`config.mk`:
```
export PLATFORM = ihp-sg13g2
export DESIGN_NAME = telegraph_frame_rx_flat
export DESIGN_NICKNAME = d
export VERILOG_FILES = /design/src/rtl/telegraph_pkg.sv /design/src/rtl/telegraph_frame_rx_if.sv /design/src/rtl/telegraph_sync_detect.sv /design/src/rtl/telegraph_frame_rx.sv /design/src/flat_wrapper.sv
export SDC_FILE = /design/constraint.sdc
export NUM_CORES = 1
export LEC_CHECK = 0
export BUFFER_PORTS_ARGS = -buffer_cell sg13g2_buf_2
export CORE_MARGIN = 20
export CORE_UTILIZATION = 35
export CTS_CLUSTER_SIZE = 5
export DETAILED_ROUTE_END_ITERATION = 12
export SYNTH_ARGS = -nofsm -noshare
export SYNTH_HDL_FRONTEND = slang
export SYNTH_SLANG_ARGS = --single-unit
```
`constraint.sdc`:
```
create_clock -name Clk -period 1.49 [get_ports Clk]
set_input_delay 0.149 -clock Clk [delete_from_list [all_inputs] [get_ports Clk]]
set_output_delay 0.149 -clock Clk [all_outputs]
set_load 0.005 [all_outputs]
```
`src/rtl/telegraph_pkg.sv`:
```
// Telegraph link receiver shared types.
// State encoding, default sync word, payload length helper.
package telegraph_pkg;

  typedef enum logic [1:0] {
    HUNT,
    ADDR,
    LEN,
    DATA
  } state_t;

  localparam logic [3:0] SYNC_DEFAULT = 4'b1011;

  // Length field encodes payload bits minus one.
  function automatic int unsigned payloadLen(
    input int unsigned field
  );
    return field + 1;
  endfunction

endpackage

```
`src/rtl/telegraph_frame_rx_if.sv`:
```
// Serial side and channel side signals of the frame receiver.
// master drives the stream, slave is the receiver.
interface telegraph_frame_rx_if #(
  parameter int N_CH  = 4,
  parameter int LEN_W = 4
);
  localparam int ADDR_W = $clog2(N_CH);

  logic              SerIn;
  logic              ClkEn;
  logic              SerOut;
  logic [N_CH-1:0]   SerOutValid;
  logic              Busy;
  logic [ADDR_W-1:0] Chan;
  logic [LEN_W:0]    CntOut;
  logic              Done;
  logic              Err;

  modport master (
    output SerIn, ClkEn,
    input  SerOut, SerOutValid, Busy,
    input  Chan, CntOut, Done, Err
  );

  modport slave (
    input  SerIn, ClkEn,
    output SerOut, SerOutValid, Busy,
    output Chan, CntOut, Done, Err
  );

endinterface

```
`src/rtl/telegraph_sync_detect.sv`:
```
// Sliding sync word window with compare.
// Match fires on the accepted bit that completes the pattern.
module telegraph_sync_detect
  import telegraph_pkg::*;
#(
  parameter int                SYNC_W    = 4,
  parameter logic [SYNC_W-1:0] SYNC_WORD = SYNC_DEFAULT
) (
  input  logic Clk,
  input  logic Rst,
  input  logic Shift,
  input  logic Clear,
  input  logic SerBit,
  output logic Match
);

  logic [SYNC_W-1:0] window;
  logic [SYNC_W-1:0] nextWin;

  assign nextWin = {window[SYNC_W-2:0], SerBit};
  assign Match   = Shift && (nextWin == SYNC_WORD);

  // Window slides on every hunted bit, cleared at frame end.
  always_ff @(posedge Clk or posedge Rst) begin
    if (Rst) begin
      window <= '0;
    end else if (Clear) begin
      window <= '0;
    end else if (Shift) begin
      window <= nextWin;
    end
  end

endmodule

```
`src/rtl/telegraph_frame_rx.sv`:
```
// Telegraph frame receiver: sync hunt, addr/len fields, payload.
// Payload bits are steered to one of N_CH channel strobes.
module telegraph_frame_rx
  import telegraph_pkg::*;
#(
  parameter int                SYNC_W    = 4,
  parameter logic [SYNC_W-1:0] SYNC_WORD = SYNC_DEFAULT,
  parameter int                N_CH      = 4,
  parameter int                LEN_W     = 4
) (
  input logic Clk,
  input logic Rst,
  telegraph_frame_rx_if.slave Bus
);

  localparam int ADDR_W = $clog2(N_CH);
  localparam int CNT_W  = LEN_W + 1;
  localparam int FLD_W  = (ADDR_W > LEN_W) ? ADDR_W : LEN_W;
  localparam int FC_W   = $clog2(FLD_W + 1);
  localparam int unsigned NCH_U = N_CH;

  state_t            state;
  state_t            stateNext;
  logic [FC_W-1:0]   fieldCnt;
  logic [ADDR_W-1:0] chanQ;
  logic [LEN_W-1:0]  lenQ;
  logic [CNT_W-1:0]  cntQ;
  logic [CNT_W-1:0]  cntInc;
  logic [N_CH-1:0]   validQ;
  logic              serOutQ;
  logic              busyQ;
  logic              doneQ;
  logic              errQ;

  logic huntShift;
  logic syncHit;
  logic addrTake;
  logic addrLast;
  logic lenTake;
  logic lenLast;
  logic dataTake;
  logic dataLast;
  logic winClear;
  logic chanOk;

  telegraph_sync_detect #(
    .SYNC_W    (SYNC_W),
    .SYNC_WORD (SYNC_WORD)
  ) uSync (
    .Clk    (Clk),
    .Rst    (Rst),
    .Shift  (huntShift),
    .Clear  (winClear),
    .SerBit (Bus.SerIn),
    .Match  (syncHit)
  );

  // State register.
  always_ff @(posedge Clk or posedge Rst) begin
    if (Rst) begin
      state <= HUNT;
    end else begin
      state <= stateNext;
    end
  end

  // Next state: only accepted bits move the frame along.
  always_comb begin
    stateNext = state;
    unique case (1'b1)
      syncHit:  stateNext = ADDR;
      addrLast: stateNext = LEN;
      lenLast:  stateNext = DATA;
      dataLast: stateNext = HUNT;
      default:  ;
    endcase
  end

  // Per-state strobes for the datapath, qualified by ClkEn.
  always_comb begin
    huntShift = 1'b0;
    addrTake  = 1'b0;
    lenTake   = 1'b0;
    dataTake  = 1'b0;
    if (Bus.ClkEn) begin
      unique case (1'b1)
        state == HUNT: huntShift = 1'b1;
        state == ADDR: addrTake  = 1'b1;
        state == LEN:  lenTake   = 1'b1;
        state == DATA: dataTake  = 1'b1;
        default:       ;
      endcase
    end
    cntInc   = cntQ + CNT_W'(1);
    chanOk   = 32'(chanQ) < NCH_U;
    addrLast = addrTake &&
      (fieldCnt == FC_W'(ADDR_W - 1));
    lenLast  = lenTake &&
      (fieldCnt == FC_W'(LEN_W - 1));
    dataLast = dataTake &&
      (cntInc == CNT_W'(payloadLen(32'(lenQ))));
    winClear = dataLast;
  end

  // Field shifters, bit counter and output pulse registers.
  always_ff @(posedge Clk or posedge Rst) begin
    if (Rst) begin
      fieldCnt <= '0;
      chanQ    <= '0;
      lenQ     <= '0;
      cntQ     <= '0;
      validQ   <= '0;
      serOutQ  <= 1'b0;
      busyQ    <= 1'b0;
      doneQ    <= 1'b0;
      errQ     <= 1'b0;
    end else begin
      validQ <= '0;
      doneQ  <= 1'b0;
      errQ   <= 1'b0;
      if (syncHit) begin
        busyQ    <= 1'b1;
        cntQ     <= '0;
        fieldCnt <= '0;
      end
      if (addrTake) begin
        chanQ    <= ADDR_W'({chanQ, Bus.SerIn});
        fieldCnt <= addrLast ? '0 : fieldCnt + FC_W'(1);
      end
      if (lenTake) begin
        lenQ     <= LEN_W'({lenQ, Bus.SerIn});
        fieldCnt <= lenLast ? '0 : fieldCnt + FC_W'(1);
      end
      if (dataTake) begin
        serOutQ <= Bus.SerIn;
        cntQ    <= cntInc;
        validQ  <= chanOk ? (N_CH'(1) << chanQ) : '0;
        if (dataLast) begin
          doneQ <= chanOk;
          errQ  <= !chanOk;
          busyQ <= 1'b0;
        end
      end
    end
  end

  assign Bus.SerOut      = serOutQ;
  assign Bus.SerOutValid = validQ;
  assign Bus.Busy        = busyQ;
  assign Bus.Chan        = chanQ;
  assign Bus.CntOut      = cntQ;
  assign Bus.Done        = doneQ;
  assign Bus.Err         = errQ;

endmodule

```
`src/flat_wrapper.sv`:
```
// flat-port wrapper written by rule: the top's interface ports become plain ports
module telegraph_frame_rx_flat import telegraph_pkg::*;
#(
  parameter int                SYNC_W    = 4,
  parameter logic [SYNC_W-1:0] SYNC_WORD = SYNC_DEFAULT,
  parameter int                N_CH      = 4,
  parameter int                LEN_W     = 4
)
  (Clk, Rst, Bus_SerIn, Bus_ClkEn, Bus_SerOut, Bus_SerOutValid, Bus_Busy, Bus_Chan, Bus_CntOut, Bus_Done, Bus_Err);
  telegraph_frame_rx_if #(.N_CH(N_CH), .LEN_W(LEN_W)) Bus_i ();
  input logic Clk;
  input logic Rst;
  input wire logic [$bits(Bus_i.SerIn)-1:0] Bus_SerIn;
  input wire logic [$bits(Bus_i.ClkEn)-1:0] Bus_ClkEn;
  output wire logic [$bits(Bus_i.SerOut)-1:0] Bus_SerOut;
  output wire logic [$bits(Bus_i.SerOutValid)-1:0] Bus_SerOutValid;
  output wire logic [$bits(Bus_i.Busy)-1:0] Bus_Busy;
  output wire logic [$bits(Bus_i.Chan)-1:0] Bus_Chan;
  output wire logic [$bits(Bus_i.CntOut)-1:0] Bus_CntOut;
  output wire logic [$bits(Bus_i.Done)-1:0] Bus_Done;
  output wire logic [$bits(Bus_i.Err)-1:0] Bus_Err;
  assign Bus_i.SerIn = Bus_SerIn;
  assign Bus_i.ClkEn = Bus_ClkEn;
  assign Bus_SerOut = Bus_i.SerOut;
  assign Bus_SerOutValid = Bus_i.SerOutValid;
  assign Bus_Busy = Bus_i.Busy;
  assign Bus_Chan = Bus_i.Chan;
  assign Bus_CntOut = Bus_i.CntOut;
  assign Bus_Done = Bus_i.Done;
  assign Bus_Err = Bus_i.Err;
  telegraph_frame_rx #(.SYNC_W(SYNC_W), .SYNC_WORD(SYNC_WORD), .N_CH(N_CH), .LEN_W(LEN_W)) u_core (.Clk(Clk), .Rst(Rst), .Bus(Bus_i));
endmodule
```
# == Word level (Yosys, flattened, before mapping) ==
# Index checks and enable logic that the tools add are counted.
# totals
register_bits,26
in_bits,4
output_inout_bits,15
word_cells,54
# op_classes
add_sub_neg,3
eq_ne,7
shifts,1
mux,24
reduce_logical,9
# ops
operator,n
2-to-1 mux 3 bit,7
2-to-1 mux 1 bit,13
2-to-1 mux 5 bit,2
one-hot mux 2 bit (4 select lines),1
"adder 4 x 1 -> 5 bit, second input constant",1
"adder 5 x 1 -> 5 bit, second input constant",1
== test 5 bit,1
"== test 2 bit, second input constant",2
"== test 4 bit, second input constant",1
logical AND 1 bit,4
2-to-1 mux 4 bit,1
nonzero test 2 bit,2
nonzero test 4 bit,1
"left shift 1 x 2 -> 4 bit, first input constant",1
"adder 3 x 1 -> 3 bit, second input constant",1
"== test 3 x 1 -> 1 bit, second input constant",1
"== test 3 x 2 -> 1 bit, second input constant",1
nonzero test 3 bit,1
"== test 2 x 1 -> 1 bit, second input constant",1
logical NOT 2 bit,1

# == Logic depth before layout (Yosys ltp) ==
# Gate-level depths: netlist of run 1.
# logic_depth
depth_word,7
depth_mapped,6
mapped_depth_nobuf,5

# == Hierarchy ==
# Synthesis of run 1 repeated with hierarchy kept, for this count alone.
# unflattened
hier_cells,123
area_unflattened_um2,2268.0
# modules_own_cells
mod,instances,cells_each,area_per_inst_um2,seq_area_each_um2
telegraph_frame_rx,1,108,2021.2,1126.7
telegraph_sync_detect,1,15,246.8,147.0

# == Least setup slack after synthesis of run 1 ==
# Ideal clock, no wire load.
# synth_path
kind,reg-to-reg
start,"reg u_core.cntQ[1], in the netlist u_core.Bus.CntOut[1]"
end,reg u_core.state[0]
setup_time_ns,0.127
t_arrival_ns,0.933
required_time_ns,1.363
path_slack_ns,0.430
stages_incl_launch_ff,6
period_less_slack_ns,1.060
path_cell_list,dfrbpq_1 nand4_1 xnor2_1 xnor2_1 nor4_2 o21ai_1
# synth_between
elab_chain_len,4
word_cells_on_any_way,5
# synth_lines
item,line,rtl
start: declaration,telegraph_frame_rx.sv:27,logic [CNT_W-1:0] cntQ;
start signal: assignment,telegraph_frame_rx.sv:136,cntQ <= cntInc;
adder 5 x 1 -> 5 bit (*),telegraph_frame_rx.sv:94,cntInc = cntQ + CNT_W'(1);
== test 5 bit (*),telegraph_frame_rx.sv:101,(cntInc == CNT_W'(payloadLen(32'(lenQ))));
logical AND 1 bit (*),telegraph_frame_rx.sv:100,dataLast = dataTake &&
one-hot mux 2 bit (4 select lines) or nonzero test 4 bit (tied branches),--,
end signal: assignment,telegraph_frame_rx.sv:63,state <= stateNext;
end: declaration,telegraph_frame_rx.sv:22,state_t state;
# Every way passes the cells marked *; elsewhere a longest branch is shown, timed or not.
# A chain may end at the register's enable or synchronous reset.

# == Worst setup path after layout of run 1 ==
# layout_path
start,"reg u_core.cntQ[0], in the netlist u_core.Bus.CntOut[0]"
end,reg u_core.uSync.window[1]
# layout_between
elab_chain_len,4
word_cells_on_any_way,5
# layout_lines
item,line,rtl
adder 5 x 1 -> 5 bit (*),telegraph_frame_rx.sv:94,
== test 5 bit (*),telegraph_frame_rx.sv:101,
logical AND 1 bit (*),telegraph_frame_rx.sv:100,
2-to-1 mux 3 bit or nonzero test 2 bit (tied branches),--,
end signal: assignment,telegraph_sync_detect.sv:30,window <= nextWin;
end: declaration,telegraph_sync_detect.sv:17,logic [SYNC_W-1:0] window;
# Marked as above.

==> impl_metrics.ini, run 1 <==
[status]
status = finished, final reports clean

[layout]
fill_cells = 378
multiInputGateArea_um2 = 914
nets = 151
syn2layout_area_growth_pct = 10.9
n_antenna_cell = 0
final-seq-area_um2 = 1270
drive_above_1_share_pct = 16.3
fin_util_pct = 41.4

[power]
ir_worst_vdd_mv = 4.92
power.total_mw = 2.33
power.density_nw_per_um2 = 934
leakage_nw = 230

[die]
start_util_pct = 37.4
die_w_um = 120
n_tap_cell = 0
die_area_um2 = 14500
core_um2 = 6020
row_count = 20
ios = 19
die_y_um = 120

[clocking]
tritoncts = built
postCtsSetupRepairBufs = 0
ctsHoldBuffers = 0
clk_latency_ns = 0.19
cts_sinks = 26
cts_buffers = 5
clk_path_buf_depth = 2
ctsResizeCount = 0
htreeDepth = 2
clk_pin_slew_ns = 0.05
cts-root-buf = buf_4

[logic_synthesis]
yosysWarningCount = 1
syn_inst = 122
synth_cell_types = 22
syn_area_um2 = 2250
synth_seq_area_share_pct = 56.6
synth.area.top_cells = dfrbpq_1 57%, o21ai_1 6.0%, xnor2_1 5.2%, mux2_1 4.8%, nor2_1 2.9%
ys_ff_latch = 26
post-synth-top-count-cell = dfrbpq_1
avgSynthCellArea_um2 = 18.5
synth_flop_cell = dfrbpq_1
yosys-top-cells-count = 26 x dfrbpq_1, 15 x o21ai_1, 9 x nor2_1, 8 x nand2_1, 8 x xnor2_1
synth.largest_area_cell = dfrbpq_1
synth_fp_nets = 126
yosysTopAreaCellShare_pct = 56.6

[global_routing]
grt_max_degree = 9
use_metal4_pct = 0
metal3_usage_pct = 6.10
grt_use_total_pct = 3.61
grt_pass1_vias = 934
grt_overflow = 0
grt_pass1_wl_um = 5720
grtUsagemetal2_pct = 8.63
busiest_layer = Metal2
antenna_found_initial = 0

[routing]
first_pass_iters = 4
wl_metal4_um = 6
wl_um = 3520
routed_via_density = 5.97
drt_iter0_drc = 41
vias = 878
wl_metal3_um = 1710
drc = 0
wl_per_cell_um = 23.9
ant_nets = 0
metal2Wirelength_um = 1800

[sta]
min_period_ns = 1.29
worstMarginPinSlew_ns = 0.325
skew_ns = 0.00172
drv_fanout = 0
report.final.hold_viol_count = 0
setup_viol = 0
setup-tns-final_ns = 0
fin_crit_sh_pct = 86.3
max_clock_freq_mhz = 778
rsz0062_at_grt = false
maxSlewHeadroom_pct = 87.0
slew_violations = 0

[setup_path]
worstSetupPathType = reg -> reg
crit_path_start_kind = register
arrival_ns = 1.35
required_ns = 1.56
crit_fanout = 8
crit_path_end_kind = register

[place]
gp_congestion = 0.473
dp_hpwl_um = 2780
port_buffers = 17

[hold_path]
hold_class = in -> reg

[run]
max-cap-violations = 0
critical path, cell delays in order, from the launching register on:
cell      delay (ns)
dfrbpq_1        0.27
nand4_1         0.24
xnor2_1         0.17
xnor2_1         0.12
nor4_2          0.27
nor2_1          0.10
through the flow:
stage               worst slack, ns  hold slack [ns]  cell area [um2]  std cells
floorplan                     0.430            0.266             2250        122
global placement              0.292            0.284             2410        140
detailed placement            0.229            0.286             2410        140
CTS                           0.202            0.182             2500        147
global route                 0.0413            0.196             2500        147
finish                        0.204            0.186             2500        147
path summary, 6_finish.rpt:
kind / startpoint / endpoint / slack [ns] / cells after the start
max in group asynchronous: Rst / u_core.Bus.CntOut[1]$_DFFE_PP0P_ / 0.89 / 3
min in group asynchronous: Rst / u_core.fieldCnt[0]$_DFFE_PP0P_ / 0.31 / 2
setup / recovery: u_core.Bus.CntOut[0]$_DFFE_PP0P_ / u_core.uSync.window[1]$_DFFE_PP0P_ / 0.20 / 5
hold / removal: Bus_SerIn / u_core.uSync.window[0]$_DFFE_PP0P_ / 0.19 / 3
hold reg to reg: u_core.fieldCnt[2]$_DFFE_PP0P_ / u_core.fieldCnt[2]$_DFFE_PP0P_ / 0.30 / 2
setup reg to reg: u_core.Bus.CntOut[0]$_DFFE_PP0P_ / u_core.uSync.window[1]$_DFFE_PP0P_ / 0.20 / 5
logic make-up after synthesis:
logic type             share of synthesized area [%]
AND/OR/NAND/NOR                                 19.4
AO/OA/AOI/OAI                                   9.91
other                                          0.322
buffers and inverters                           2.50
XOR/XNOR                                        6.45
flip-flops                                      56.6
multiplexers                                    4.83
cells in the final DEF, fill, tap and decap left out, types with 3 or more instances in the layout:
cell	Yosys	routed
dfrbpq_1	26	26
xnor2_1	8	8
o21ai_1	15	15
nor2b_1	4	4
inv_1	5	7
nand4_1	3	3
a21oi_1	4	4
nand2_1	8	8
nor2_1	9	9
nand3_1	4	4
mux2_1	6	6
buf_1	4	5
buf_2	0	17
nand2b_1	4	4
or2_1	3	3
buf_4	0	5
a21o_1	4	4
nor3_1	5	5
state kept, by name, indices dropped and copies added (netlist names):
signal,cells
u_core.Bus.Done,1
u_core.Bus.Chan,2
u_core.Bus.CntOut,5
u_core.Bus.Busy,1
u_core.Bus.SerOut,1
u_core.state,2
u_core.Bus.SerOutValid,4
u_core.lenQ,4
u_core.uSync.window,3
u_core.fieldCnt,3
layer usage:
metal	vias up	share of wire [%]
Metal1	487	-
Metal2	389	51
Metal3	2	49
Metal4	0	0.17
Metal5	-	0
final cells by class:
cell class	instances	share of cell area (%)
clock buffers	5	2.91
flip-flops and latches	26	51.0
repair buffers	22	7.63
inverters	5	1.09
tie cells	1	0.291
multi-input cells	86	36.6
clock inverters	2	0.436
power breakdown:
group	internal (mW)	switching [mW]	total, mW
clock network	0.128	0.141	0.269
registers	1.30	0.184	1.49
logic	0.310	0.268	0.578
total	1.74	0.593	2.33
No activity file was read; power rests on OpenSTA's default activity.
==> run 2, diff against run 1 <==
--- a/config.mk
+++ b/config.mk
@@ -12,4 +12,5 @@
 export DETAILED_ROUTE_END_ITERATION = 12
 export SYNTH_ARGS = -nofsm -noshare
 export SYNTH_HDL_FRONTEND = slang
+export SYNTH_HIERARCHICAL = 1
 export SYNTH_SLANG_ARGS = --single-unit
==> run 2 against run 1 <==
Effect of this change:
- first-iteration DRC count down 7.3%
- wire length increased by 4.3%
- setup slack better by 0.023 ns
- sequential share of layout area decreased by 0.55 points
- clock skew rose by 0.00088 ns
- largest power group unchanged
- highest routed layer unchanged
- critical endpoint is now u_core/fieldCnt[1]$_DFFE_PP0P_
- worst hold slack got worse by 0.016 ns
- critical path depth increased by 1
- cell area rose by 1.1%
==> impl_metrics.ini, run 2 <==
[hold_path]
hold_class = in -> reg
min_delay_path_depth = 3
min_from = Bus_SerIn
whs_endpoint = u_core/uSync/window[0]$_DFFE_PP0P_

[setup_path]
crit_path_end_kind = register
critPathMaxStageDelay_ns = 0.27
required_ns = 1.57
cpMostUsedCell = nor3_1
cpMaxStageDelayCell = nor2_1
path_cells = nor3_1 -> nand4_1 -> nor2_1 -> nor3_1 -> o21ai_1 -> nand2b_1
ff2ff_path_depth = 6
r2r-end = u_core/fieldCnt[1]$_DFFE_PP0P_
crit_fanout = 8
crit_buf_inv = 0
crit_path_start_kind = register
rrSetupSlack_ns = 0.23
crit_family = simple AND/OR/NAND/NOR gates
arrival_ns = 1.34
worstSetupPathType = reg -> reg
worstReg2RegStart = u_core/state[0]$_DFFE_PP0P_

[logic_synthesis]
synth_fp_nets = 127
synth_cell_types = 24
yosysWarningCount = 5
avgSynthCellArea_um2 = 18.4
syn_area_um2 = 2270
yosys-top-cells-count = 26 x dfrbpq_1, 11 x nor3_1, 9 x inv_1, 9 x o21ai_1, 8 x nand2_1
post-synth-top-count-cell = dfrbpq_1
yosysTopAreaCellShare_pct = 56.2
synth.largest_area_cell = dfrbpq_1
ys_ff_latch = 26
syn_inst = 123
synth.area.top_cells = dfrbpq_1 56%, mux2_1 5.6%, nor3_1 4.4%, xnor2_1 3.8%, o21ai_1 3.6%
synth_seq_area_share_pct = 56.2
synth_flop_cell = dfrbpq_1

[global_routing]
grt_use_total_pct = 3.77
grt_pass1_wl_um = 5700
grt_overflow = 0
grt_max_degree = 9
grt_pass1_vias = 890
antenna_found_initial = 0

[die]
start_util_pct = 37.4
die_w_um = 121
die_area_um2 = 14500
n_tap_cell = 0
die_y_um = 121
core_um2 = 6060
ios = 19
row_count = 20

[sta]
setup_viol = 0
setup-tns-final_ns = 0
slew_violations = 0
worstMarginPinSlew_ns = 0.306
drv_fanout = 0
fin_crit_sh_pct = 84.7
report.final.hold_viol_count = 0
max_clock_freq_mhz = 792
min_period_ns = 1.26
maxSlewHeadroom_pct = 87.8
hold_slack_ns = 0.169
rsz0062_at_grt = false
skew_ns = 0.00260

[layout]
final_common_cell = dfrbpq_1
largest_register_ffs = 5
final_cell_mix = 26 x dfrbpq_1, 17 x buf_2, 11 x inv_1, 11 x nor3_1, 9 x o21ai_1
drive_above_1_share_pct = 16.0
fin_util_pct = 41.6
nets = 154
syn2layout_area_growth_pct = 11.3
n_antenna_cell = 0

[run]
max-cap-violations = 0

[routing]
drc = 0
routed_via_density = 5.88
vias = 882
ant_nets = 0
drt_iter0_drc = 38
wl_um = 3670
first_pass_iters = 4
wl_per_cell_um = 24.5

[place]
gp_congestion = 0.462
port_buffers = 17
dp_hpwl_um = 2850

[status]
status = finished, final reports clean

[clocking]
htreeDepth = 2
postCtsSetupRepairBufs = 0
clk_path_buf_depth = 2
ctsHoldBuffers = 0
clk_pin_slew_ns = 0.05
cts_buffers = 5
tritoncts = built
ctsResizeCount = 0
cts-root-buf = buf_4
cts_sinks = 26
clk_latency_ns = 0.19

[power]
power.total_mw = 2.25
power.density_nw_per_um2 = 891
ir_worst_vdd_mv = 10.5
leakage_nw = 232
==> run 2: layer usage <==
layer / track usage (%) / up-vias / wire length (um)
Metal1: - / 495 / -
Metal2: 9.74 / 381 / 2060
Metal3: 5.83 / 6 / 1570
Metal4: 0 / 0 / 31
Metal5: 0 / - / 0
==> run 2: worst max-delay path by stage <==
stage	slack [ns]	endpoint	startpoint	cells past startpoint
floorplan	0.31	u_core/fieldCnt[2]$_DFFE_PP0P_	u_core/state[0]$_DFFE_PP0P_	6
global placement	0.27	u_core/state[1]$_DFFE_PP0P_	u_core/Bus.CntOut[1]$_DFFE_PP0P_	5
detailed placement	0.22	u_core/state[1]$_DFFE_PP0P_	u_core/Bus.CntOut[1]$_DFFE_PP0P_	5
CTS	0.20	u_core/state[1]$_DFFE_PP0P_	u_core/Bus.CntOut[0]$_DFFE_PP0P_	5
global route	0.1	u_core/state[1]$_DFFE_PP0P_	u_core/Bus.CntOut[0]$_DFFE_PP0P_	5
finish	0.23	u_core/fieldCnt[1]$_DFFE_PP0P_	u_core/state[0]$_DFFE_PP0P_	6
==> run 2: where the power goes <==
part           internal, mW  switching (mW)  total (mW)
logic                 0.278           0.253       0.531
clock network         0.128           0.139       0.267
registers              1.28           0.173        1.45
==> run 2: cell type report <==
| class | instances | area (um2) |
|---|---|---|
| multi-input cells | 83 | 905 |
| flip-flops and latches | 26 | 1270 |
| repair buffers | 24 | 205 |
| clock buffers | 5 | 72.6 |
| tie cells | 1 | 7.26 |
| fillers | 380 | 3540 |
| clock inverters | 2 | 10.9 |
| inverters | 9 | 49.0 |
==> run 2: cell families after synthesis <==
kind of cell,after synthesis,share of synthesized area (%)
and+or+nand+nor,48,20.1
other,1,0.320
DFF,26,56.2
muxes,7,5.60
AOI/OAI and AO/OA,18,7.84
buffers and inverters,13,3.60
xor gates and xnor gates,10,6.40
==> run 2: worst register-to-register path: stages, from the launching register on <==
cell and delay, ns:
dfrbpq_1 0.23, nor3_1 0.16, nand4_1 0.14, nor2_1 0.27, nor3_1 0.16, o21ai_1 0.12
nand2b_1 0.08
==> run 2: metrics by stage <==
stage / area [um2] / setup WS (ns) / std cells
global route: 2520 / 0.0986 / 150
detailed placement: 2440 / 0.216 / 143
global placement: 2440 / 0.268 / 143
CTS: 2520 / 0.200 / 150
floorplan: 2270 / 0.308 / 123
finish: 2520 / 0.228 / 150
